### src/rtl/mdio_slave_22_45_frontend_os.sv
// mdio_slave_22_45_frontend_os
// Oversampled MDIO slave frontend for Clause 22 / Clause 45 frames. MDC and
// MDIO are synchronised into clk_25m and every bit is sampled on a detected
// MDC rise. Header decode, TA drive, read data shifting and write capture
// happen here; the register map sits behind the req_*/resp_* handshake.
//
// Ports:
//   clk_25m, rst, enable          clock, sync active-high reset, sync clear
//   mdc, mdio_in                  asynchronous pad inputs
//   mdio_out, mdio_oe             pad drive (open-drain gating optional)
//   opendrain_mode, c45_en        drive style, accept ST=00 frames
//   phy_addr, phy_addr_mask       masked PHY address match
//   broadcast_mode/_addr          additional broadcast address match
//   hdr_valid, wr_valid           1-cycle pulses: read header, write done
//   req_c45/op/phyad/regad/wdata  request fields, held until next header
//   resp_rdata, resp_valid        read response from backend
//   frame_err                     1-cycle pulse: timeout, late resp, bad ST
//   legal                         address match of current/last frame
module mdio_slave_22_45_frontend_os #(
    parameter int unsigned SYNC_STAGES = 2,
    parameter int unsigned PRE_MIN     = 32,
    parameter int unsigned TIMEOUT_CYC = 1024
) (
    input  logic        clk_25m,
    input  logic        rst,
    input  logic        enable,
    input  logic        mdc,
    input  logic        mdio_in,
    output logic        mdio_out,
    output logic        mdio_oe,
    input  logic        opendrain_mode,
    input  logic        c45_en,
    input  logic [4:0]  phy_addr,
    input  logic [4:0]  phy_addr_mask,
    input  logic        broadcast_mode,
    input  logic [4:0]  broadcast_addr,
    output logic        hdr_valid,
    output logic        wr_valid,
    output logic        req_c45,
    output logic [1:0]  req_op,
    output logic [4:0]  req_phyad,
    output logic [4:0]  req_regad,
    output logic [15:0] req_wdata,
    input  logic [15:0] resp_rdata,
    input  logic        resp_valid,
    output logic        frame_err,
    output logic        legal
);

    typedef enum logic [2:0] {S_IDLE, S_HDR, S_TA, S_WDATA, S_RDATA} state_t;

    localparam int unsigned STALL_W = $clog2(TIMEOUT_CYC + 1);
    localparam logic [5:0]         PRE_MIN_V = 6'(PRE_MIN);
    localparam logic [STALL_W-1:0] TIMEOUT_V = STALL_W'(TIMEOUT_CYC);

    logic [SYNC_STAGES-1:0] mdc_sync_q, mdc_sync_d;
    logic [SYNC_STAGES-1:0] mdio_sync_q, mdio_sync_d;
    logic                   mdc_dly_q, mdc_dly_d;

    state_t               state_q, state_d;
    logic [4:0]           bit_cnt_q, bit_cnt_d;
    logic [5:0]           pre_cnt_q, pre_cnt_d;
    logic [12:0]          hdr_sr_q, hdr_sr_d;
    logic [15:0]          dat_sr_q, dat_sr_d;
    logic [STALL_W-1:0]   stall_q, stall_d;
    logic                 rd_frame_q, rd_frame_d;
    logic                 wr_frame_q, wr_frame_d;
    logic                 resp_ok_q, resp_ok_d;
    logic [15:0]          resp_buf_q, resp_buf_d;
    logic                 mdio_out_q, mdio_out_d;
    logic                 oe_q, oe_d;
    logic                 hdr_valid_q, hdr_valid_d;
    logic                 wr_valid_q, wr_valid_d;
    logic                 frame_err_q, frame_err_d;
    logic                 legal_q, legal_d;
    logic                 req_c45_q, req_c45_d;
    logic [1:0]           req_op_q, req_op_d;
    logic [4:0]           req_phyad_q, req_phyad_d;
    logic [4:0]           req_regad_q, req_regad_d;
    logic [15:0]          req_wdata_q, req_wdata_d;

    logic                 mdc_s, mdio_s, rise;
    logic [13:0]          hdr_word;
    logic                 is_c22, is_c45, st_ok, addr_ok, is_rd, is_wr;
    logic [15:0]          rd_load;
    logic [STALL_W-1:0]   stall_inc;

    assign mdc_s  = mdc_sync_q[SYNC_STAGES-1];
    assign mdio_s = mdio_sync_q[SYNC_STAGES-1];
    assign rise   = mdc_s & ~mdc_dly_q;

    // Full header including the bit being sampled on this rise.
    assign hdr_word = {hdr_sr_q, mdio_s};
    assign is_c22   = (hdr_word[13:12] == 2'b01);
    assign is_c45   = (hdr_word[13:12] == 2'b00) & c45_en;
    assign st_ok    = is_c22 | is_c45;
    assign addr_ok  = ((hdr_word[9:5] & phy_addr_mask) == (phy_addr & phy_addr_mask)) |
                      (broadcast_mode & (hdr_word[9:5] == broadcast_addr));
    // C45 reads are OP=11 (read) and OP=10 (post-read-increment).
    assign is_rd    = is_c22 ? (hdr_word[11:10] == 2'b10) : hdr_word[11];
    assign is_wr    = is_c22 ? (hdr_word[11:10] == 2'b01) : ~hdr_word[11];

    // A response arriving on the bit-15 rise itself is still on time.
    assign rd_load   = resp_valid ? resp_rdata : (resp_ok_q ? resp_buf_q : 16'hFFFF);
    assign stall_inc = stall_q + 1'b1;

    always_comb begin
        mdc_sync_d  = {mdc_sync_q[SYNC_STAGES-2:0], mdc};
        mdio_sync_d = {mdio_sync_q[SYNC_STAGES-2:0], mdio_in};
        mdc_dly_d   = mdc_s;

        state_d     = state_q;
        bit_cnt_d   = bit_cnt_q;
        pre_cnt_d   = pre_cnt_q;
        hdr_sr_d    = hdr_sr_q;
        dat_sr_d    = dat_sr_q;
        stall_d     = '0;
        rd_frame_d  = rd_frame_q;
        wr_frame_d  = wr_frame_q;
        resp_ok_d   = resp_ok_q;
        resp_buf_d  = resp_buf_q;
        mdio_out_d  = mdio_out_q;
        oe_d        = oe_q;
        hdr_valid_d = 1'b0;
        wr_valid_d  = 1'b0;
        frame_err_d = 1'b0;
        legal_d     = legal_q;
        req_c45_d   = req_c45_q;
        req_op_d    = req_op_q;
        req_phyad_d = req_phyad_q;
        req_regad_d = req_regad_q;
        req_wdata_d = req_wdata_q;

        if (state_q != S_IDLE) begin
            pre_cnt_d = '0;
            stall_d   = rise ? '0 : stall_inc;
        end

        case (state_q)
            S_IDLE: begin
                if (rise) begin
                    if (mdio_s) begin
                        if (pre_cnt_q < 6'd32) pre_cnt_d = pre_cnt_q + 6'd1;
                    end else if (pre_cnt_q >= PRE_MIN_V) begin
                        state_d   = S_HDR;
                        bit_cnt_d = 5'd1;
                        hdr_sr_d  = '0;
                    end else begin
                        pre_cnt_d = '0;
                    end
                end
            end
            S_HDR: begin
                if (rise) begin
                    hdr_sr_d  = hdr_word[12:0];
                    bit_cnt_d = bit_cnt_q + 5'd1;
                    if (bit_cnt_q == 5'd13) begin
                        state_d     = S_TA;
                        legal_d     = st_ok & addr_ok;
                        rd_frame_d  = st_ok & addr_ok & is_rd;
                        wr_frame_d  = st_ok & addr_ok & is_wr;
                        resp_ok_d   = 1'b0;
                        frame_err_d = ~st_ok;
                        hdr_valid_d = st_ok & addr_ok & is_rd;
                        if (st_ok & addr_ok) begin
                            req_c45_d   = is_c45;
                            req_op_d    = hdr_word[11:10];
                            req_phyad_d = hdr_word[9:5];
                            req_regad_d = hdr_word[4:0];
                        end
                    end
                end
            end
            S_TA: begin
                if (rd_frame_q && resp_valid) begin
                    resp_ok_d  = 1'b1;
                    resp_buf_d = resp_rdata;
                end
                if (rise) begin
                    bit_cnt_d = bit_cnt_q + 5'd1;
                    if (bit_cnt_q == 5'd14) begin
                        if (rd_frame_q) begin
                            oe_d       = 1'b1;
                            mdio_out_d = 1'b0;
                        end
                    end else if (rd_frame_q) begin
                        state_d     = S_RDATA;
                        mdio_out_d  = rd_load[15];
                        dat_sr_d    = {rd_load[14:0], 1'b0};
                        frame_err_d = ~resp_valid & ~resp_ok_q;
                    end else begin
                        state_d = S_WDATA;
                    end
                end
            end
            S_WDATA: begin
                if (rise) begin
                    bit_cnt_d = bit_cnt_q + 5'd1;
                    dat_sr_d  = {dat_sr_q[14:0], mdio_s};
                    if (bit_cnt_q == 5'd31) begin
                        state_d = S_IDLE;
                        if (wr_frame_q) begin
                            wr_valid_d  = 1'b1;
                            req_wdata_d = {dat_sr_q[14:0], mdio_s};
                        end
                    end
                end
            end
            S_RDATA: begin
                if (rise) begin
                    bit_cnt_d = bit_cnt_q + 5'd1;
                    if (bit_cnt_q == 5'd31) begin
                        state_d    = S_IDLE;
                        oe_d       = 1'b0;
                        mdio_out_d = 1'b1;
                    end else begin
                        mdio_out_d = dat_sr_q[15];
                        dat_sr_d   = {dat_sr_q[14:0], 1'b0};
                    end
                end
            end
            default: state_d = S_IDLE;
        endcase

        // MDC stall abort; a rise in the same cycle takes precedence.
        if ((state_q != S_IDLE) && !rise && (stall_inc == TIMEOUT_V)) begin
            state_d     = S_IDLE;
            bit_cnt_d   = '0;
            stall_d     = '0;
            oe_d        = 1'b0;
            mdio_out_d  = 1'b1;
            frame_err_d = 1'b1;
            hdr_valid_d = 1'b0;
            wr_valid_d  = 1'b0;
        end
    end

    always_ff @(posedge clk_25m) begin
        if (rst || !enable) begin
            mdc_sync_q  <= '0;
            mdio_sync_q <= '1;
            mdc_dly_q   <= 1'b0;
            state_q     <= S_IDLE;
            bit_cnt_q   <= '0;
            pre_cnt_q   <= '0;
            hdr_sr_q    <= '0;
            dat_sr_q    <= '0;
            stall_q     <= '0;
            rd_frame_q  <= 1'b0;
            wr_frame_q  <= 1'b0;
            resp_ok_q   <= 1'b0;
            resp_buf_q  <= '0;
            mdio_out_q  <= 1'b1;
            oe_q        <= 1'b0;
            hdr_valid_q <= 1'b0;
            wr_valid_q  <= 1'b0;
            frame_err_q <= 1'b0;
            legal_q     <= 1'b0;
            req_c45_q   <= 1'b0;
            req_op_q    <= '0;
            req_phyad_q <= '0;
            req_regad_q <= '0;
            req_wdata_q <= '0;
        end else begin
            mdc_sync_q  <= mdc_sync_d;
            mdio_sync_q <= mdio_sync_d;
            mdc_dly_q   <= mdc_dly_d;
            state_q     <= state_d;
            bit_cnt_q   <= bit_cnt_d;
            pre_cnt_q   <= pre_cnt_d;
            hdr_sr_q    <= hdr_sr_d;
            dat_sr_q    <= dat_sr_d;
            stall_q     <= stall_d;
            rd_frame_q  <= rd_frame_d;
            wr_frame_q  <= wr_frame_d;
            resp_ok_q   <= resp_ok_d;
            resp_buf_q  <= resp_buf_d;
            mdio_out_q  <= mdio_out_d;
            oe_q        <= oe_d;
            hdr_valid_q <= hdr_valid_d;
            wr_valid_q  <= wr_valid_d;
            frame_err_q <= frame_err_d;
            legal_q     <= legal_d;
            req_c45_q   <= req_c45_d;
            req_op_q    <= req_op_d;
            req_phyad_q <= req_phyad_d;
            req_regad_q <= req_regad_d;
            req_wdata_q <= req_wdata_d;
        end
    end

    assign mdio_out  = mdio_out_q;
    assign mdio_oe   = oe_q & ~(opendrain_mode & mdio_out_q);
    assign hdr_valid = hdr_valid_q;
    assign wr_valid  = wr_valid_q;
    assign frame_err = frame_err_q;
    assign legal     = legal_q;
    assign req_c45   = req_c45_q;
    assign req_op    = req_op_q;
    assign req_phyad = req_phyad_q;
    assign req_regad = req_regad_q;
    assign req_wdata = req_wdata_q;

endmodule

### config.mk
export PLATFORM = asap7
export DESIGN_NAME = mdio_slave_22_45_frontend_os
export DESIGN_NICKNAME = d
export VERILOG_FILES = /design/src/rtl/mdio_slave_22_45_frontend_os.sv
export SDC_FILE = /design/constraint.sdc
export NUM_CORES = 1
export LEC_CHECK = 0
export BUFFER_PORTS_ARGS = -buffer_cell BUFx2_ASAP7_75t_R
export CORE_MARGIN = 1
export CORE_UTILIZATION = 29
export CORNER = BC
export DETAILED_ROUTE_END_ITERATION = 8
export GPL_TIMING_DRIVEN = 0
export PLACE_DENSITY = 0.46
export SYNTH_ARGS = -nofsm -noshare
export SYNTH_HDL_FRONTEND = slang
export SYNTH_SLANG_ARGS = --single-unit
### constraint.sdc
# times in ps, capacitances in fF
create_clock -name clk_25m -period 238 [get_ports clk_25m]
set_input_delay 23.8 -clock clk_25m [delete_from_list [all_inputs] [get_ports clk_25m]]
set_output_delay 23.8 -clock clk_25m [all_outputs]
set_load 1 [all_outputs]
After elaboration in Yosys (flattened, before gate mapping)

Cells that the tools add are included.

Add/subtract/negate cells: 3
Order comparisons: 2
Eq/ne operators: 30
Mux-type cells: 63
Bitwise operators: 25
Reduce and logical (&&, ||, !) cells: 31

Operator list:

| operator              | count |
|---|---|
| $mux 16               | 8 |
| $mux 13               | 4 |
| $pmux 16 s3           | 1 |
| $mux 6                | 6 |
| $mux 3                | 10 |
| $ne 2x2->1 const B    | 14 |
| $pmux 13 s2           | 1 |
| $mux 1                | 23 |
| $mux 5                | 4 |
| $reduce_and 4->1      | 4 |
| $not 1->1             | 12 |
| $pmux 3 s4            | 1 |
| $add 11x1->11 const B | 1 |
| $eq 11x11->1 const B  | 1 |
| $and 5x5->5           | 2 |
| $eq 5x4->1 const B    | 2 |
| $eq 5x5->1            | 2 |
| $pmux 5 s2            | 1 |
| $reduce_and 5->1      | 2 |
| $reduce_or 5->1       | 2 |
| $and 1x1->1           | 9 |
| $reduce_and 9->1      | 1 |
| $pmux 1 s2            | 4 |
| $reduce_bool 2->1     | 4 |
| 24 further kinds      | 35 |

Flip-flop bits (word level): 113
Output and inout port bits: 35
Logic and storage cells: 178

Logic depth before layout (Yosys ltp)

Word-level depth: 8
Mapped depth: 8
Gate-level depth less buffers: 5

Worst setup path after synthesis

No wires, ideal clock.

Path type: flip-flop to flip-flop
Start: register bit_cnt_q[2]
End: register req_wdata_q[15], in the netlist req_wdata[15]
Library setup time: 15.2 ps
Arrival time: 193.7 ps
Required time: 222.8 ps
Path slack: 29.1 ps
Stages on the path, launching flop included: 8
Buffers on the path: 2
Period minus slack after synthesis: 208.9 ps
Path through: DFFHQNx1 > OR4x1 > OR2x2 > OR4x1 > BUFx6f > BUFx6f > NAND2x1 > OA211x2

Longest elaborated chain between the ends: 2

Ends and longest elaborated chain:

| what                              | line | source |
|---|---|---|
| start, declared                   | 61   | `logic [4:0] bit_cnt_q, bit_cnt_d;` |
| start signal, assigned            | 269  | `bit_cnt_q <= bit_cnt_d;` |
| $eq 5x5->1                        | 200  | `if (bit_cnt_q == 5'd31) begin` |
| $reduce_and 4->1 (no source line) | --   |  |
| end signal, assigned              | 288  | `req_wdata_q <= req_wdata_d;` |
| end, declared                     | 80   | `logic [15:0] req_wdata_q, req_wdata_d;` |

No other way between the ends.
A chain may end at the register's enable or synchronous reset.

Final worst setup path

Start: register mdc_sync_q[1]
End: register dat_sr_q[5]

Longest elaborated chain between the ends: 3
Elaborated cells on any way between the ends: 5

Ends and longest elaborated chain:

| what                                | line | source |
|---|---|---|
| start, declared                     | 56   | `logic [SYNC_STAGES-1:0] mdc_sync_q, mdc_sync_d;` |
| start signal, assigned              | 265  | `mdc_sync_q <= mdc_sync_d;` |
| $and 1x1->1 *                       | 90   | `assign rise = mdc_s & ~mdc_dly_q;` |
| $ne 2x2->1 (no source line)         | --   |  |
| $reduce_and 7->1 (no source line) * | --   |  |
| end signal, assigned                | 272  | `dat_sr_q <= dat_sr_d;` |
| end, declared                       | 64   | `logic [15:0] dat_sr_q, dat_sr_d;` |

Mark *: on every way between the ends. The rest lies on a longest branch, timed or not.

==> impl_metrics.csv <==
group,metric,value,unit
logic_synthesis,syn_inst,640,
logic_synthesis,ys_seq_area_share,38.63,%
setup_path,worstPathCellList,"INVx1 -> NAND2x1 -> AOI21x1 -> NAND3x2 -> BUFx3 -> OA211x2",
drt,route.m3.wl,892,µm
setup_path,critPathCapture,"dat_sr_q[5]$_SDFFE_PP0P_",
clock_tree,cts_sinks,113,
global_route,grt_pass1_wl,3017,µm
clock_tree,htree_num_levels,4,
logic_synthesis,synth_nets,680,
drt,first_iter_violations,117,
clock_tree,clk_latency,62,ps
clock_tree,cts_tree,"done",
setup_path,startpoint,"mdc_sync_q[1]$_SDFF_PP0_",
logic_synthesis,synth_area_leaders,"DFFHQNx1 (39%), OA211x2 (8.9%), NAND2x1 (7.1%)",
global_route,grt_use_total,6.522,%
drt,via_per_inst,6.656,
sta,finalHoldViolCount,0,
logic_synthesis,synthAdderAreaFrac,0,%
floorplanning,io_pins,75,
floorplanning,die_height,19.15,µm
worst_hold_path,hp-class,"in2reg",
sta,setup_viol,0,
layout,diodes,0,
flow_run,cap_violations,0,
worst_hold_path,holdCritStartpoint,"c45_en",
drt,antenna_left,0,
global_route,grt_pass1_vias,5934,
logic_synthesis,synth-simple-area-share,20.99,%
drt,wl_m4,134,µm
floorplanning,dieArea,366.7,µm²
logic_synthesis,yosys.area_share.xor_xnor,2.256,%
layout,final_nets,815,
setup_path,timing_worst_setup_path_type,"reg2reg",
setup_path,arrival,280,ps
setup_path,crit_path_start_kind,"flop",
layout,fin_cells,914,
sta,rsz0062_at_grt,"no",
floorplanning,coreArea,291.2,µm²
drt,vias,6084,
logic_synthesis,synth_cell_types,43,
clock_tree,cts_buffer_depth,2,
logic_synthesis,synthArstFlopShare,0,%
floorplanning,die_w,19.15,µm
setup_path,r2r_start,"mdc_sync_q[1]$_SDFF_PP0_",
setup_path,cpPeakStageDelay,45,ps
drt,wire_per_inst,2.101,µm
setup_path,r2r_cells,6,
setup_path,r2r-end,"dat_sr_q[5]$_SDFFE_PP0P_",
drt,drt_pass1_iterations,4,
sta,min_period_over_period,95.79,%
place,numPortBuffers,73,
power_and_ir_drop,p_total,1.851,mW
power_and_ir_drop,p_per_area,17810,mW/mm²
floorplanning,initial_utilization,29.29,%
place,dp_cells,839,
logic_synthesis,synth_warnings,1,
setup_path,worstPathRequired,290,ps
place,place.gp.congestion,0.5320,
setup_path,cp_slowest_cell,"DFFHQNx1",
layout,finalCoreUtilization,35.69,%
sta,tightest_slew,83.94,ps
sta,max_freq,4.387,GHz
drt,wirelength,1920,µm
logic_synthesis,synth.top_cell.area_share,38.63,%
logic_synthesis,synth_comb_area_leader,"compound AO/OA/AOI/OAI gates",
place,hpwl,1426,µm
clock_tree,clkTransAtPathRegs,12,ps
sta,period_minus_slack,228.0,ps
clock_tree,cts-resized-gates,0,
power_and_ir_drop,peakVddDrop,5190,µV
setup_path,crit_path_end_kind,"flop",
logic_synthesis,synth_seq_cells,113,
sta,finClkSkew,3.833,ps
clock_tree,cts_made_buffers,17,
clock_tree,cts_root_buf,"BUFx4",
power_and_ir_drop,leakage,69.16,nW
run_status,status,"finished clean",
logic_synthesis,synth-compound-area-share,28.43,%
global_route,grt_max_degree,17,
sta,maxSlewViolCount,0,
floorplanning,rows,63,
sta,holdWs,5.078,ps
sta,maxSlewHeadroom,73.77,%
setup_path,reg2reg_slack,10,ps
drt,wl_m2,832,µm
drt,drc,0,
sta,tns,0,ps
logic_synthesis,yosysTopAreaCell,"DFFHQNx1",
layout,layout-drive-gt1-share,43.02,%
layout,nFillCells,1360,
global_route,global_route.overflow_total,0,
layout,areaGrowthSynthToFinish,21.85,%
logic_synthesis,avgSynthCellArea,0.1333,µm²
logic_synthesis,synth_flop_cell,"DFFHQNx1",
logic_synthesis,synth.cell_area,85.29,µm²
setup_path,cp_max_fo,10,
state kept, by name (all words and copies together) (netlist names), 2 cells and up:
name,flops
bit_cnt_q,5
dat_sr_q,16
hdr_sr_q,13
mdc_sync_q,2
mdio_sync_q,2
pre_cnt_q,6
req_op,2
req_phyad,5
req_regad,5
req_wdata,16
resp_buf_q,16
stall_q,11
state_q,3
what timing repair did:
item / CTS / global route
hold buffers: 43 / 0
hold endpoints to repair: 20 / 0
setup buffers: 0 / 0
power breakdown:
group          internal (mW)  total, mW  switching, mW  leakage [nW]
sequential             0.718      0.718       0.000469          18.5
combinational         0.0480     0.0927         0.0446          44.6
clock                  0.676       1.04          0.363          5.99
placed cells by master (no fill, tap or decap), types with 5 or more instances in the layout:
cell type and count:
AND2x2 22, AND3x1 14, AND4x1 21, AND5x1 8, AO21x1 40, AO31x2 15
AOI21x1 31, BUFx10 16, BUFx2 145, BUFx3 10, BUFx6f 6, DFFHQNx1 113
INVx1 86, NAND2x1 69, NOR2x1 6, OA211x2 65, OA21x2 9, OAI21x1 6
OAI22x1 13, OR2x2 7, OR3x1 15, OR4x1 10, XNOR2x2 5, XOR2x2 7
kinds of logic (layout without fill, tap and decap cells):
logic type	count (synthesis)	count (layout)
XOR/XNOR	12	12
buffers and inverters	136	284
AO/OA/AOI/OAI	194	194
AND/OR/NAND/NOR	185	185
flip-flops	113	113
Yosys cell counts (13+ instances only):
cell and count:
AO21x1 40, BUFx2 29, OAI22x1 13, NAND2x1 69
INVx1 86, OR3x1 15, AOI21x1 31, OA211x2 65
AND2x2 22, AND3x1 14, DFFHQNx1 113, AO31x2 15
AND4x1 21
stage by stage:
stage,instance area [µm²],worst slack (ps)
after floorplan,85.29,29.13
after global placement,94.29,8.681
after detailed placement,94.29,8.608
after CTS,103.9,11.55
after global routing,103.9,2.616
final,103.9,10.03
per-layer routing:
metal  track usage, %  vias up  part of all wire [%]
M7                  0        -                     0
M6                  0        0                     0
M5              2.230        0                   3.1
M4              2.186       58                   7.0
M3              12.41      276                    46
M2              15.11     3244                    43
M1                  -     2506                     -
how the worst min path moves through the flow:
stage                                      to  cells past startpoint
floorplan            mdc_sync_q[0]$_SDFF_PP0_                      1
global placement    mdio_sync_q[1]$_SDFF_PP1_                      1
detailed placement  mdio_sync_q[1]$_SDFF_PP1_                      1
CTS                      req_c45$_SDFFE_PP0P_                      4
global route             req_c45$_SDFFE_PP0P_                      4
finish                   req_c45$_SDFFE_PP0P_                      4
cell type report:
cell class | instances | area [µm²] | area share (%)
flip-flops and latches | 113 | 32.95 | 31.71
plain buffers | 48 | 4.359 | 4.195
repair buffers | 116 | 8.456 | 8.137
clock inverters | 10 | 1.152 | 1.108
multi-input cells | 391 | 44.08 | 42.41
well taps | 126 | 3.674 | 3.535
inverters | 88 | 3.907 | 3.760
clock buffers | 22 | 5.351 | 5.149
worst max-delay path: cells and delay by family (launching register included):
family / cells / cell delay (ps)
AND/OR/NAND/NOR: 2 / 64
flip-flops: 1 / 45
buffers and inverters: 2 / 43
AO/OA/AOI/OAI: 2 / 61
Note: power is estimated with default switching activity, not from simulation.
